--- src/rtl/char_code_scroller_if.sv ---
// char_code_scroller_if: message-load, run control and display-side signals of the scroller.
// Latency: pure wiring, no storage.
// Backpressure: none carried; the scroller drops writes it cannot accept.
interface char_code_scroller_if;
  logic       clear;
  logic       wr_en;
  logic [4:0] wr_data;
  logic       run;
  logic [4:0] code_out;
  logic [3:0] dig_sel;
  logic       step_pulse;
  logic       full;

  // master drives the message and run level, slave is the scroller itself
  modport master (
    output clear, wr_en, wr_data, run,
    input  code_out, dig_sel, step_pulse, full
  );

  modport slave (
    input  clear, wr_en, wr_data, run,
    output code_out, dig_sel, step_pulse, full
  );
endinterface

--- src/rtl/char_code_scroller.sv ---
// char_code_scroller: holds a 5-bit char message and scrolls a 4-digit multiplexed window (SCROLL_GAP_EN adds 4 blanks).
// Latency: code_out/dig_sel registered together; a state/pos/mem change shows within one cycle of the current slot.
// Backpressure: none; writes outside IDLE or while full are silently dropped.
module char_code_scroller #(
  parameter int         DEPTH      = 16,
  parameter int         STEP_DIV   = 50_000_000,
  parameter int         MUX_DIV    = 50_000,
  parameter logic [4:0] BLANK_CODE = 5'h1F
) (
  input logic               clk,
  input logic               rst,
  char_code_scroller_if.slave bus
);

  localparam int AW = $clog2(DEPTH);
  localparam int CW = AW + 1;
  // wide enough for pos + 3 with or without the blank gap
  localparam int LW = $clog2(DEPTH + 8) + 1;
  localparam int SW = $clog2(STEP_DIV);
  localparam int MW = $clog2(MUX_DIV + 1);

  typedef enum logic [1:0] {IDLE, RUN, PAUSE} state_t;

  state_t        state_q, state_d;
  logic [4:0]    mem [DEPTH];
  logic [CW-1:0] count_q;
  logic [LW-1:0] pos_q;
  logic [SW-1:0] step_cnt_q;
  logic [MW-1:0] mux_cnt_q;
  logic [1:0]    slot_q;
  logic [3:0]    dig_sel_q;
  logic [4:0]    code_out_q;
  logic          step_pulse_q;
  logic          full_q;

  logic          wr_ok;
  logic [CW-1:0] count_inc;
  logic [LW-1:0] vlen;
  logic [LW-1:0] pos_inc;
  logic          step_done;
  logic          mux_wrap;
  logic [1:0]    slot_d;
  logic [LW-1:0] idx;
  logic [4:0]    digit_code;

  // control decode: write acceptance, virtual length, step and refresh boundaries
  always_comb begin
    wr_ok     = bus.wr_en && (state_q == IDLE) && (count_q != CW'(DEPTH));
    count_inc = count_q + CW'(wr_ok);
`ifdef SCROLL_GAP_EN
    vlen      = LW'(count_q) + LW'(4);
`else
    vlen      = LW'(count_q);
`endif
    pos_inc   = pos_q + LW'(1);
    step_done = (state_q == RUN) && (step_cnt_q == SW'(STEP_DIV - 1));
    mux_wrap  = (mux_cnt_q == MW'(MUX_DIV - 1));
    slot_d    = mux_wrap ? slot_q + 2'd1 : slot_q;
  end

  // next state; the IDLE exit looks at the count including a same-cycle write
  always_comb begin
    state_d = state_q;
    if (bus.clear) begin
      state_d = IDLE;
    end else begin
      case (state_q)
        IDLE:    if (bus.run && (count_inc != '0)) state_d = RUN;
        RUN:     if (!bus.run) state_d = PAUSE;
        PAUSE:   if (bus.run) state_d = RUN;
        default: state_d = IDLE;
      endcase
    end
  end

  // state register
  always_ff @(posedge clk) begin
    if (rst) state_q <= IDLE;
    else     state_q <= state_d;
  end

  // message storage; only the IDLE append path writes it
  always_ff @(posedge clk) begin
    if (!rst && !bus.clear && wr_ok) mem[count_q[AW-1:0]] <= bus.wr_data;
  end

  // count, scroll offset, step divider and step pulse
  always_ff @(posedge clk) begin
    if (rst || bus.clear) begin
      count_q      <= '0;
      pos_q        <= '0;
      step_cnt_q   <= '0;
      step_pulse_q <= 1'b0;
      full_q       <= 1'b0;
    end else begin
      step_pulse_q <= 1'b0;
      count_q      <= count_inc;
      full_q       <= (count_inc == CW'(DEPTH));
      if (state_q == IDLE) begin
        pos_q      <= '0;
        step_cnt_q <= '0;
      end else if (state_q == RUN) begin
        if (step_done) begin
          step_cnt_q   <= '0;
          pos_q        <= (pos_inc == vlen) ? '0 : pos_inc;
          step_pulse_q <= 1'b1;
        end else begin
          step_cnt_q <= step_cnt_q + SW'(1);
        end
      end
    end
  end

  // message index for the digit about to be shown; pos + i stays below L + 3,
  // so three conditional subtractions give an exact modulo even for L < 4
  always_comb begin
    idx = pos_q + LW'(slot_d);
    for (int k = 0; k < 3; k++) begin
      if (idx >= vlen) idx = idx - vlen;
    end
    digit_code = BLANK_CODE;
    if (idx < LW'(count_q)) digit_code = mem[idx[AW-1:0]];
  end

  // free-running refresh: digit select and its code are loaded on the same edge
  always_ff @(posedge clk) begin
    if (rst) begin
      mux_cnt_q  <= '0;
      slot_q     <= 2'd0;
      dig_sel_q  <= 4'b0001;
      code_out_q <= BLANK_CODE;
    end else begin
      mux_cnt_q  <= mux_wrap ? '0 : mux_cnt_q + MW'(1);
      slot_q     <= slot_d;
      dig_sel_q  <= 4'b0001 << slot_d;
      code_out_q <= (bus.clear || (state_q == IDLE)) ? BLANK_CODE : digit_code;
    end
  end

  assign bus.code_out   = code_out_q;
  assign bus.dig_sel    = dig_sel_q;
  assign bus.step_pulse = step_pulse_q;
  assign bus.full       = full_q;

endmodule

--- src/flat_wrapper.sv ---
// flat-port wrapper written by rule: the top's interface ports become plain ports
module char_code_scroller_flat 
#(
  parameter int         DEPTH      = 16,
  parameter int         STEP_DIV   = 50_000_000,
  parameter int         MUX_DIV    = 50_000,
  parameter logic [4:0] BLANK_CODE = 5'h1F
)
  (clk, rst, bus_clear, bus_wr_en, bus_wr_data, bus_run, bus_code_out, bus_dig_sel, bus_step_pulse, bus_full);
  char_code_scroller_if bus_i ();
  input logic clk;
  input logic rst;
  input wire logic [$bits(bus_i.clear)-1:0] bus_clear;
  input wire logic [$bits(bus_i.wr_en)-1:0] bus_wr_en;
  input wire logic [$bits(bus_i.wr_data)-1:0] bus_wr_data;
  input wire logic [$bits(bus_i.run)-1:0] bus_run;
  output wire logic [$bits(bus_i.code_out)-1:0] bus_code_out;
  output wire logic [$bits(bus_i.dig_sel)-1:0] bus_dig_sel;
  output wire logic [$bits(bus_i.step_pulse)-1:0] bus_step_pulse;
  output wire logic [$bits(bus_i.full)-1:0] bus_full;
  assign bus_i.clear = bus_clear;
  assign bus_i.wr_en = bus_wr_en;
  assign bus_i.wr_data = bus_wr_data;
  assign bus_i.run = bus_run;
  assign bus_code_out = bus_i.code_out;
  assign bus_dig_sel = bus_i.dig_sel;
  assign bus_step_pulse = bus_i.step_pulse;
  assign bus_full = bus_i.full;
  char_code_scroller #(.DEPTH(DEPTH), .STEP_DIV(STEP_DIV), .MUX_DIV(MUX_DIV), .BLANK_CODE(BLANK_CODE)) u_core (.clk(clk), .rst(rst), .bus(bus_i));
endmodule
--- config.mk ---
export PLATFORM = ihp-sg13g2
export DESIGN_NAME = char_code_scroller_flat
export DESIGN_NICKNAME = d
export VERILOG_FILES = /design/src/rtl/char_code_scroller_if.sv /design/src/rtl/char_code_scroller.sv /design/src/flat_wrapper.sv
export SDC_FILE = /design/constraint.sdc
export NUM_CORES = 1
export LEC_CHECK = 0
export BUFFER_PORTS_ARGS = -buffer_cell sg13g2_buf_4
export CAP_MARGIN = 20
export CORE_UTILIZATION = 40
export DETAILED_ROUTE_END_ITERATION = 10
export MAX_ROUTING_LAYER = Metal4
export PLACE_DENSITY_LB_ADDON = 0.15
export SETUP_SLACK_MARGIN = 0.15
export SYNTH_ARGS = -nofsm -noshare
export SYNTH_HDL_FRONTEND = slang
export SYNTH_SLANG_ARGS = --single-unit
--- constraint.sdc ---
create_clock -name clk -period 4 [get_ports clk]
set_input_delay 0.2 -clock clk [delete_from_list [all_inputs] [get_ports clk]]
set_output_delay 0.2 -clock clk [all_outputs]
set_load 0.005 [all_outputs]
==> metrics.md, run 1 <==
| Metric | Value |
|---|---|
| DR vias/cell | `5.689` |
| Maximum vdd drop | `0.005991 V` |
| Period Utilization, post-route | `104.0%` |
| Vias after detailed routing | `7,634` |
| Violations in the final reports | `fanout limit, setup timing` |
| DP Cell Count | `1,233` |
| Pleak | `1.345 µW` |
| Layout-stage area growth over the synthesis result | `25.64%` |
| Clock buffer count from CTS | `49` |
| Worst rel slew slack | `83.10%` |
| Wire length of the first global-routing pass | `50.67 mm` |
| Top flip-flop cell by instance count after synthesis | `sg13g2_dfrbpq_1` |
| Residual overflow from global routing | `0` |
| Count of max-cap constraint violations | `0` |
| Number of antenna violations at the first check in global routing | `0` |
| Post-route DRC violation count | `0` |
| Pin count of the biggest net entering global routing | `17` |
| Fraction of final layout cells with drive strength greater than 1 | `10.43%` |
| Final worst hold slack | `0.02984 ns` |
| Hold Startpoint | `bus_wr_data[4]` |
| Vias in the first global route | `7,920` |
| Kind of launch point of the worst setup path | `flop` |
| Cells after synthesis | `971` |
| Destination of the worst hold path | `u_core.mem[2][4]` |
| Pins over their fanout limit | `1` |
| Clock-pin slew on the worst setup and hold paths | `0.03 ns` |
| Worst clock skew | `0.008243 ns` |
| Buf/Inv on CP | `7` |
| Port-buffer cells | `20` |
| Wire length reported by the detailed router | `31.95 mm` |
| Finish-stage setup viols | `5` |
| Hold crit path type | `primary input to flop` |
| GRT Overall Usage | `10.67%` |
| Maximum root-to-sink buffer count | `3` |
| Last weighted congestion value of the routability-driven placer | `0.5760` |
| Total half-perimeter wirelength after legalization and detailed placement | `24.01 mm` |
| Number of primary I/O pins | `21` |
| Biggest fanout along the worst timing path | `6` |
| Antenna violation net count after detailed routing | `0` |
| Count of routing violations after the opening detailed-route iteration | `381` |
| Core occupancy in the finished layout | `50.79%` |
| Cell chosen for the clock root | `sg13g2_buf_8` |
| Full die area | `56,070 µm²` |
| Result of the run | `complete, but fails checks` |
| Count of standard-cell rows | `53` |
| Netlist area before placement | `16,290 µm²` |
| Delay-heaviest family, CP | `compound AO/OA/AOI/OAI gates` |
| Most area-hungry cell type in the Yosys netlist | `sg13g2_dfrbpq_1` |
| Clk sink count | `148` |
| Critical Path Sink Type | `flop` |
| N_diodes | `0` |
| Clock Latency Late Sink | `0.37 ns` |
| Final max-slew violation count | `0` |
| Initial Util | `40.43%` |
| Most common cell in the synthesized netlist | `sg13g2_dfrbpq_1` |
| Crit path required time | `4.25 ns` |
| Slew @ Worst Pin | `0.4237 ns` |
| Share of the synthesized area in the top cell type | `44.51%` |
| Worst path most repeated cell | `sg13g2_a221oi_1` |
| Final hold violation count | `0` |
| Worst slack at placement | `-0.2697 ns` |
| Detailed-route wire length per cell | `23.81 µm` |
| Synthesized area divided by synthesized cell count | `16.78 µm²` |
| Most instantiated cells after synthesis | `sg13g2_dfrbpq_1, sg13g2_nor2_1, sg13g2_mux2_1` |
| Slowest library cell on the worst path | `sg13g2_and3_2` |
| Total core area | `40,290 µm²` |
| Proportion of synthesized chip area in sequential cells | `44.51%` |
| Yosys warnings | `1` |
| Shortest clock period the worst path allows after layout | `4.162 ns` |
| Reg-to-reg critical path startpoint | `u_core.mux_cnt_q[8]` |
| Netlist cell types | `40` |
| DR pass1 iterations | `5` |
| CTS tree | `built` |
| FF-to-FF End | `u_core.bus.code_out[1]` |
| TAP cells | `0` |
| Highest Clock Rate | `0.2403 GHz` |
| Largest cells by area after synthesis | `sg13g2_dfrbpq_1, sg13g2_mux2_1, sg13g2_nor2_1` |
| Vert. Die Dim | `236.8 µm` |
| Number of register bits inferred by synthesis | `148` |
| Slowest Stage Delay on Critical Path | `0.22 ns` |
| Critical path start-end classification | `flop to flop` |
| Reg-to-reg setup timing slack | `-0.16 ns` |
| H-tree depth reported by CTS | `5` |
| Post-route setup slack | `-0.1619 ns` |
| Setup repair after global routing missed its margin | `yes` |
| Die width | `236.8 µm` |
| Areal power density over the cells | `194.6 nW/µm²` |
| Post-layout net count | `1,341` |
| Number of cells on the worst reg-to-reg path | `29` |
| Hold Path Depth | `2` |
| Final std cells w/o fill | `1,342` |
| Total Power | `3983 µW` |
| Critical path arrival | `4.41 ns` |
## worst reg2reg max path: cells and delay by family (launching register included)
kind | cells | stage delay, ns
AO/OA/AOI/OAI | 12 | 1.75
multiplexers | 1 | 0.16
flip-flops | 1 | 0.18
AND/OR/NAND/NOR | 9 | 1.16
buffers and inverters | 7 | 0.80
## flip-flops by register name, summed over array words and instances, names as in the netlist
register / count
u_core.slot_q: 2
u_core.mem: 80
u_core.bus.step_pulse: 1
u_core.bus.dig_sel: 4
u_core.bus.full: 1
u_core.pos_q: 6
u_core.mux_cnt_q: 16
u_core.count_q: 5
u_core.state_q: 2
u_core.bus.code_out: 5
u_core.step_cnt_q: 26
## metrics by stage
step | cell area [µm²] | TNS, ns
after global routing | 20470 | -2.585
after floorplan | 17380 | 0
after detailed placement | 18360 | -1.207
after CTS | 20370 | -0.01790
after global placement | 18360 | -1.228
final | 20470 | -0.7615
## power by group
part / switching (µW) / internal [µW]
combinational: 93.5 / 89.8
clock: 548 / 1200
sequential: 15.1 / 2040
## cell usage in the layout, fill, tap and decap left out, types with 15 or more instances in the layout
cell / Yosys / layout
sg13g2_a21o_1: 15 / 15
sg13g2_inv_1: 23 / 35
sg13g2_buf_8: 6 / 40
sg13g2_nand2b_1: 17 / 17
sg13g2_mux2_1: 114 / 114
sg13g2_xor2_1: 22 / 22
sg13g2_buf_2: 14 / 19
sg13g2_nand2_1: 76 / 76
sg13g2_a221oi_1: 17 / 17
sg13g2_buf_16: 0 / 18
sg13g2_a21oi_1: 37 / 31
sg13g2_tiehi: 1 / 148
sg13g2_dfrbpq_1: 148 / 145
sg13g2_nor3_1: 31 / 28
sg13g2_and2_1: 24 / 23
sg13g2_buf_1: 50 / 181
sg13g2_nand3_1: 38 / 38
sg13g2_o21ai_1: 43 / 43
sg13g2_a22oi_1: 28 / 28
sg13g2_buf_4: 4 / 25
sg13g2_xnor2_1: 45 / 45
sg13g2_nor2_1: 126 / 124
## cell type report
type	instances	area (µm²)
multi-input combinational	724	8281
clock inverter	12	65.32
tie	148	1074
inverter	24	132.5
timing repair buffer	236	2146
clock buffer	50	1511
fill	2348	19830
sequential	148	7256
## metal layers
metal   vias up  global-route usage, %  wire length, µm
Metal1     4078                      -                -
Metal2     3398                  18.16            16210
Metal3      158                  13.16            14730
Metal4        0                0.04648             1008
Metal5        -                      -                0
## what timing repair did
action | in CTS | in global routing
setup buffers | 39 | 5
hold buffers | 2 | 1
hold endpoints to repair | 4 | 1
resized for setup | 20 | 7
pin swaps | 40 | 19
setup endpoints to repair | 5 | 5
## worst max path at each step
stage                              from                      to  slack [ns]  cells past startpoint
detailed placement  u_core.mux_cnt_q[3]  u_core.bus.code_out[2]       -0.27                     26
finish              u_core.mux_cnt_q[8]  u_core.bus.code_out[1]       -0.16                     29
global route        u_core.mux_cnt_q[8]  u_core.bus.code_out[0]       -0.52                     29
global placement    u_core.mux_cnt_q[3]  u_core.bus.code_out[2]       -0.28                     27
CTS                 u_core.mux_cnt_q[1]  u_core.bus.code_out[0]      -0.007                     28
floorplan           u_core.mux_cnt_q[8]  u_core.bus.code_out[2]        0.06                     26
## cell families after synthesis
group                     share of synthesized area (%)
muxes                                             14.10
AOI/OAI and AO/OA                                 9.540
xor gates and xnor gates                          5.971
DFF                                               44.51
buffers and inverters                             5.046
and+or+nand+nor                                   20.79
other                                           0.04456
(Power assumes the default switching activity.)
==> inputs of run 2 (changes only) <==
- HOLD_SLACK_MARGIN: not set -> 0.06
==> run 2 against run 1 <==
Effect of this change:
- the flow still finishes with violations (fanout limit, setup timing)
- core utilization increased by 0.081 points
- sequential share of layout area decreased by 0.057 points
- total power about the same
- critical path type unchanged
==> metrics.md, run 2 (synthesis results as in run 1) <==
| Metric | Value |
|---|---|
| Vias after detailed routing | `7,640` |
| Port-buffer cells | `20` |
| Wire length reported by the detailed router | `31.93 mm` |
| Wire length of the first global-routing pass | `50.72 mm` |
| Worst clock skew | `0.008877 ns` |
| Critical Path Sink Type | `flop` |
| Final max-slew violation count | `0` |
| Clock-pin slew on the worst setup and hold paths | `0.03 ns` |
| Pins over their fanout limit | `1` |
| Maximum root-to-sink buffer count | `3` |
| Slew @ Worst Pin | `0.4268 ns` |
| Total negative slack | `-0.7327 ns` |
| Number of antenna violations at the first check in global routing | `0` |
| Violations in the final reports | `fanout limit, setup timing` |
| Antenna violation net count after detailed routing | `0` |
| Total core area | `40,290 µm²` |
| Count of routing violations after the opening detailed-route iteration | `398` |
| Fill cell count | `2,348` |
| Shortest clock period the worst path allows after layout | `4.157 ns` |
| Vias in the first global route | `7,936` |
| Total Power | `3982 µW` |
| Initial Util | `40.43%` |
| Count of max-cap constraint violations | `0` |
| Slowest library cell on the worst path | `sg13g2_mux4_1` |
| Period Utilization, post-route | `103.9%` |
| Fraction of final layout cells with drive strength greater than 1 | `10.42%` |
| Pleak | `1.343 µW` |
| Crit path required time | `4.25 ns` |
| Vert. Die Dim | `236.8 µm` |
| Hold crit path type | `primary input to flop` |
| Number of primary I/O pins | `21` |
| Pin count of the biggest net entering global routing | `17` |
| Result of the run | `complete, but fails checks` |
| Critical path arrival | `4.41 ns` |
| CTS tree | `built` |
| Critical path start-end classification | `flop to flop` |
| TAP cells | `0` |
| Areal power density over the cells | `194.3 nW/µm²` |
| Die width | `236.8 µm` |
| Worst path most repeated cell | `sg13g2_a221oi_1` |
| Clock buffer count from CTS | `49` |
| Post-route DRC violation count | `0` |
| Finish-stage setup viols | `5` |
| DR pass1 iterations | `5` |
| Final hold violation count | `0` |
| Most used cells in the layout excluding fill and tap cells | `sg13g2_buf_1, sg13g2_tiehi, sg13g2_dfrbpq_1, sg13g2_nor2_1, sg13g2_mux2_1` |
| Residual overflow from global routing | `0` |
| Maximum vdd drop | `0.006019 V` |
| Highest Clock Rate | `0.2406 GHz` |
| GRT Overall Usage | `10.67%` |
| Flip-flop count of the largest register after layout | `80` |
| Clk sink count | `148` |
| Worst slack at placement | `-0.2697 ns` |
| Post-layout net count | `1,343` |
| DR vias/cell | `5.685` |
| Worst rel slew slack | `82.98%` |
| N_diodes | `0` |
| Final std cells w/o fill | `1,344` |
| H-tree depth reported by CTS | `5` |
| Full die area | `56,070 µm²` |
| Last weighted congestion value of the routability-driven placer | `0.5760` |
| Layout-stage area growth over the synthesis result | `25.84%` |
| Most common cell after layout, fill and taps aside | `sg13g2_buf_1` |
| Cell chosen for the clock root | `sg13g2_buf_8` |
| Count of standard-cell rows | `53` |
| Total half-perimeter wirelength after legalization and detailed placement | `24.01 mm` |
| Final worst hold slack | `0.1204 ns` |
| Post-route setup slack | `-0.1570 ns` |
| Biggest fanout along the worst timing path | `6` |
| Kind of launch point of the worst setup path | `flop` |
| Clock Latency Late Sink | `0.37 ns` |
| Slowest Stage Delay on Critical Path | `0.24 ns` |
| Detailed-route wire length per cell | `23.76 µm` |
| Setup repair after global routing missed its margin | `yes` |
| DP Cell Count | `1,233` |
==> run 2: cell types whose count changed in the layout (fill, tap and decap cells not counted) <==
cell                  delta
sg13g2_dlygate4sd3_1     +2
==> run 2: per-stage QoR <==
stage	instance area, µm²	utilization [%]
after floorplan	17380	-
after global placement	18360	45.56
after detailed placement	18360	45.56
after CTS	20420	50.69
after global routing	20500	50.88
final	20500	50.88
==> run 2: power by group <==
part / switching (µW) / internal, µW
sequential: 15.2 / 2040
combinational: 93.3 / 90.8
clock: 547 / 1200
total: 655 / 3330
==> run 2: area by class of cell <==
type | instances | area, µm² | share of cell area, %
Clock buffer | 50 | 1511 | 7.373
Timing Repair Buffer | 238 | 2179 | 10.63
Tie cell | 148 | 1074 | 5.240
Sequential cell | 148 | 7256 | 35.40
Multi-Input combinational cell | 724 | 8281 | 40.40
Inverter | 24 | 132.5 | 0.6461
Clock inverter | 12 | 65.32 | 0.3186
==> run 2: critical path, delay by kind of cell (launching register included) <==
kind            cells  cell delay (ns)
buf+inv             7             0.80
compound gates     11             1.63
simple gates        9             1.19
mux                 1             0.24
flops               1             0.18
==> run 2: path summary, 6_finish.rpt <==
| check | depth (start not counted) | slack, ns | to | start |
|---|---|---|---|---|
| worst max-delay path | 28 | -0.16 | u_core.bus.code_out[0] | u_core.mux_cnt_q[8] |
| worst min-delay path | 3 | 0.12 | u_core.count_q[3] | bus_clear |
| worst max register to register | 28 | -0.16 | u_core.bus.code_out[0] | u_core.mux_cnt_q[8] |
| worst min register to register | 2 | 0.29 | u_core.step_cnt_q[6] | u_core.step_cnt_q[6] |
==> run 2: layer usage <==
metal | track usage, % | routed length [µm]
Metal2 | 18.14 | 16190
Metal3 | 13.19 | 14720
Metal4 | 0.04648 | 1023
Metal5 | - | 0
==> run 2: what timing repair did <==
item,in CTS,in global routing
hold buffers,5,0
endpoints found under the hold margin,10,0
pin swaps,40,19
endpoints found under the setup margin,5,5
setup buffers,39,5
resized for setup,20,7
==> inputs of run 3 (changes only) <==
- clock period: 4 -> 4.8 ns (I/O delays scaled with it)
==> run 3 against run 2 <==
Effect of this change:
- the run ends with fanout limit unresolved
- hold slack improved by 0.078 ns
- routed wire length decreased by 4.7%
- flip-flop and latch count is the same
- critical path depth shrank 3
- first-iteration DRC count fell by 17%
- clock power shrank 18%
- sequential share of layout area up 2.3 points
- cell count is 10% lower
- via count is 6.1% lower
- critical path type unchanged
- largest cell class unchanged
==> metrics.md, run 3 (synthesis results as in run 1) <==
| Metric | Value |
|---|---|
| H-tree depth reported by CTS | `5` |
| Port-buffer cells | `20` |
| Int Pwr | `2754 µW` |
| Biggest fanout along the worst timing path | `7` |
| Areal power density over the cells | `170.8 nW/µm²` |
| DR vias/cell | `5.946` |
| WL Metal4 | `778 µm` |
| Total negative slack | `0 ns` |
| Sequential cell fraction of total power | `52.0%` |
| Post-route setup slack | `0.4399 ns` |
| CTS tree | `built` |
| Last weighted congestion value of the routability-driven placer | `0.5820` |
| Share of power burned in the clock network | `43.9%` |
| Finish-stage setup viols | `0` |
| Post-route DRC violation count | `0` |
| Final hold violation count | `0` |
| Cell chosen for the clock root | `sg13g2_buf_8` |
| Vert. Die Dim | `236.8 µm` |
| TAP cells | `0` |
| Combined area of the multi-input logic cells | `8225 µm²` |
| Highest Clock Rate | `0.2294 GHz` |
| Number of primary I/O pins | `21` |
| Pleak | `1.412 µW` |
| Shortest clock period the worst path allows after layout | `4.360 ns` |
| Vias in the first global route | `7,471` |
| Clock-pin slew on the worst setup and hold paths | `0.03 ns` |
| Maximum root-to-sink buffer count | `3` |
| Kind of launch point of the worst setup path | `flop` |
| Period Utilization, post-route | `90.84%` |
| Fill cell count | `2,377` |
| Critical path origin | `u_core.mux_cnt_q[1]` |
| Worst slack at placement | `0.2040 ns` |
| Relative contribution of combinational cells to total power | `4.1%` |
| Final std cells w/o fill | `1,206` |
| Total core area | `40,290 µm²` |
| Maximum vdd drop | `0.003140 V` |
| Clock buffer count from CTS | `49` |
| Layout-stage area growth over the synthesis result | `18.00%` |
| Critical path arrival | `4.61 ns` |
| Result of the run | `complete, but fails checks` |
| Post-layout net count | `1,206` |
| Most used cells in the layout excluding fill and tap cells | `sg13g2_dfrbpq_1, sg13g2_tiehi, sg13g2_nor2_1, sg13g2_mux2_1, sg13g2_nand2_1` |
| Critical path start-end classification | `flop to flop` |
| Clk sink count | `148` |
| Slew @ Worst Pin | `0.4516 ns` |
| Antenna violation net count after detailed routing | `0` |
| Hold crit path type | `primary input to flop` |
| Fraction of final layout cells with drive strength greater than 1 | `8.624%` |
| Reg-to-reg setup timing slack | `0.44 ns` |
| Clock Latency Late Sink | `0.37 ns` |
| Full die area | `56,070 µm²` |
| Vias after detailed routing | `7,171` |
| Initial Util | `40.43%` |
| Die width | `236.8 µm` |
| Worst rel slew slack | `81.99%` |
| Count of max-cap constraint violations | `0` |
| Count of standard-cell rows | `53` |
| Reg-to-reg critical path startpoint | `u_core.mux_cnt_q[1]` |
| Crit path required time | `5.05 ns` |
| Wire length on Metal3 | `13.69 mm` |
| DP Cell Count | `1,118` |
| Final max-slew violation count | `0` |
| Residual overflow from global routing | `0` |
| Count of routing violations after the opening detailed-route iteration | `331` |
| Detailed-route wire length per cell | `25.23 µm` |
| Net switching power figure | `527.9 µW` |
| Total half-perimeter wirelength after legalization and detailed placement | `23.17 mm` |
| Setup repair after global routing missed its margin | `no` |
| Wire length reported by the detailed router | `30.43 mm` |
| Worst clock skew | `0.008915 ns` |
| Core occupancy in the finished layout | `47.71%` |
| DR pass1 iterations | `4` |
| N_diodes | `0` |
| Switching Share | `16.08%` |
| Wire length of the first global-routing pass | `48.38 mm` |
| Sequential cell area | `7250 µm²` |
| Pin count of the biggest net entering global routing | `17` |
| Number of antenna violations at the first check in global routing | `0` |
| Critical Path Sink Type | `flop` |
| Hold Startpoint | `bus_clear` |
| Metal2 wire length | `15.96 mm` |
| Flip-flop count of the largest register after layout | `80` |
| Violations in the final reports | `fanout limit` |
| GRT Overall Usage | `10.14%` |
| Pins over their fanout limit | `1` |
[run 3: cell types whose count changed in the layout (fill, tap and decap cells not counted), sizes merged]
cell | previous run | this run
buf | 283 | 146
dlygate4sd3 | 5 | 4
[run 3: critical path, cell delays in order (launching register included)]
cell             delay [ns]
sg13g2_dfrbpq_1        0.22
sg13g2_and4_1          0.23
sg13g2_nand3_1         0.15
sg13g2_o21ai_1         0.14
sg13g2_and3_2          0.23
sg13g2_nand3_1         0.18
sg13g2_nand3_1         0.10
sg13g2_nand4_1         0.22
sg13g2_buf_1           0.14
sg13g2_a21oi_1         0.11
sg13g2_and4_1          0.21
sg13g2_a21oi_1         0.10
sg13g2_o21ai_1         0.19
sg13g2_buf_2           0.14
sg13g2_a21oi_2         0.07
sg13g2_a221oi_1        0.16
sg13g2_o21ai_1         0.15
sg13g2_a21o_1          0.20
sg13g2_a21oi_1         0.18
sg13g2_nand4_1         0.19
sg13g2_buf_1           0.11
sg13g2_xnor2_1         0.17
sg13g2_and3_1          0.22
sg13g2_a22oi_1         0.14
sg13g2_nand2_1         0.11
sg13g2_or4_1           0.19
[run 3: cell type report]
type | instances | area share, %
Clock inverter | 12 | 0.3398
Multi-Input combinational cell | 724 | 42.79
Sequential cell | 148 | 37.72
Clock buffer | 49 | 7.825
Tie cell | 148 | 5.588
Timing Repair Buffer | 101 | 5.050
Inverter | 24 | 0.6891
[run 3: power groups by stage]
stage	registers (µW)	clock network (µW)	logic [µW]
finish	1710	1440	134
global route	1710	1530	148
CTS	1710	1470	131
detailed placement	1720	0	129
global placement	1720	0	128
floorplan	1720	0	102
[run 3: timing repair]
item                       in CTS  in global routing
setup endpoints to repair       0                  5
setup buffers                   0                 23
hold endpoints to repair        6                  1
hold buffers                    3                  1
resized for setup               0                  5
[run 3: per-stage QoR]
step	hold WS, ns	total power [µW]	area, µm²
after floorplan	0.2647	1820	17360
final	0.1981	3283	19220
after global placement	0.2785	1849	17390
after global routing	0.2037	3382	19220
after detailed placement	0.2885	1850	17390
after CTS	0.06957	3304	19010
[run 3: worst paths after layout]
path / cells after the start / to
max: 25 / u_core.bus.code_out[3]
min: 3 / u_core.count_q[3]
max reg2reg: 25 / u_core.bus.code_out[3]
min reg2reg: 2 / u_core.step_cnt_q[6]
[run 3: per-layer routing]
metal | up-vias | track usage [%] | part of all wire, %
Metal1 | 3799 | - | -
Metal4 | 0 | 0.1936 | 2.6
Metal2 | 3246 | 17.66 | 52
Metal3 | 126 | 12.08 | 45
Metal5 | - | - | 0
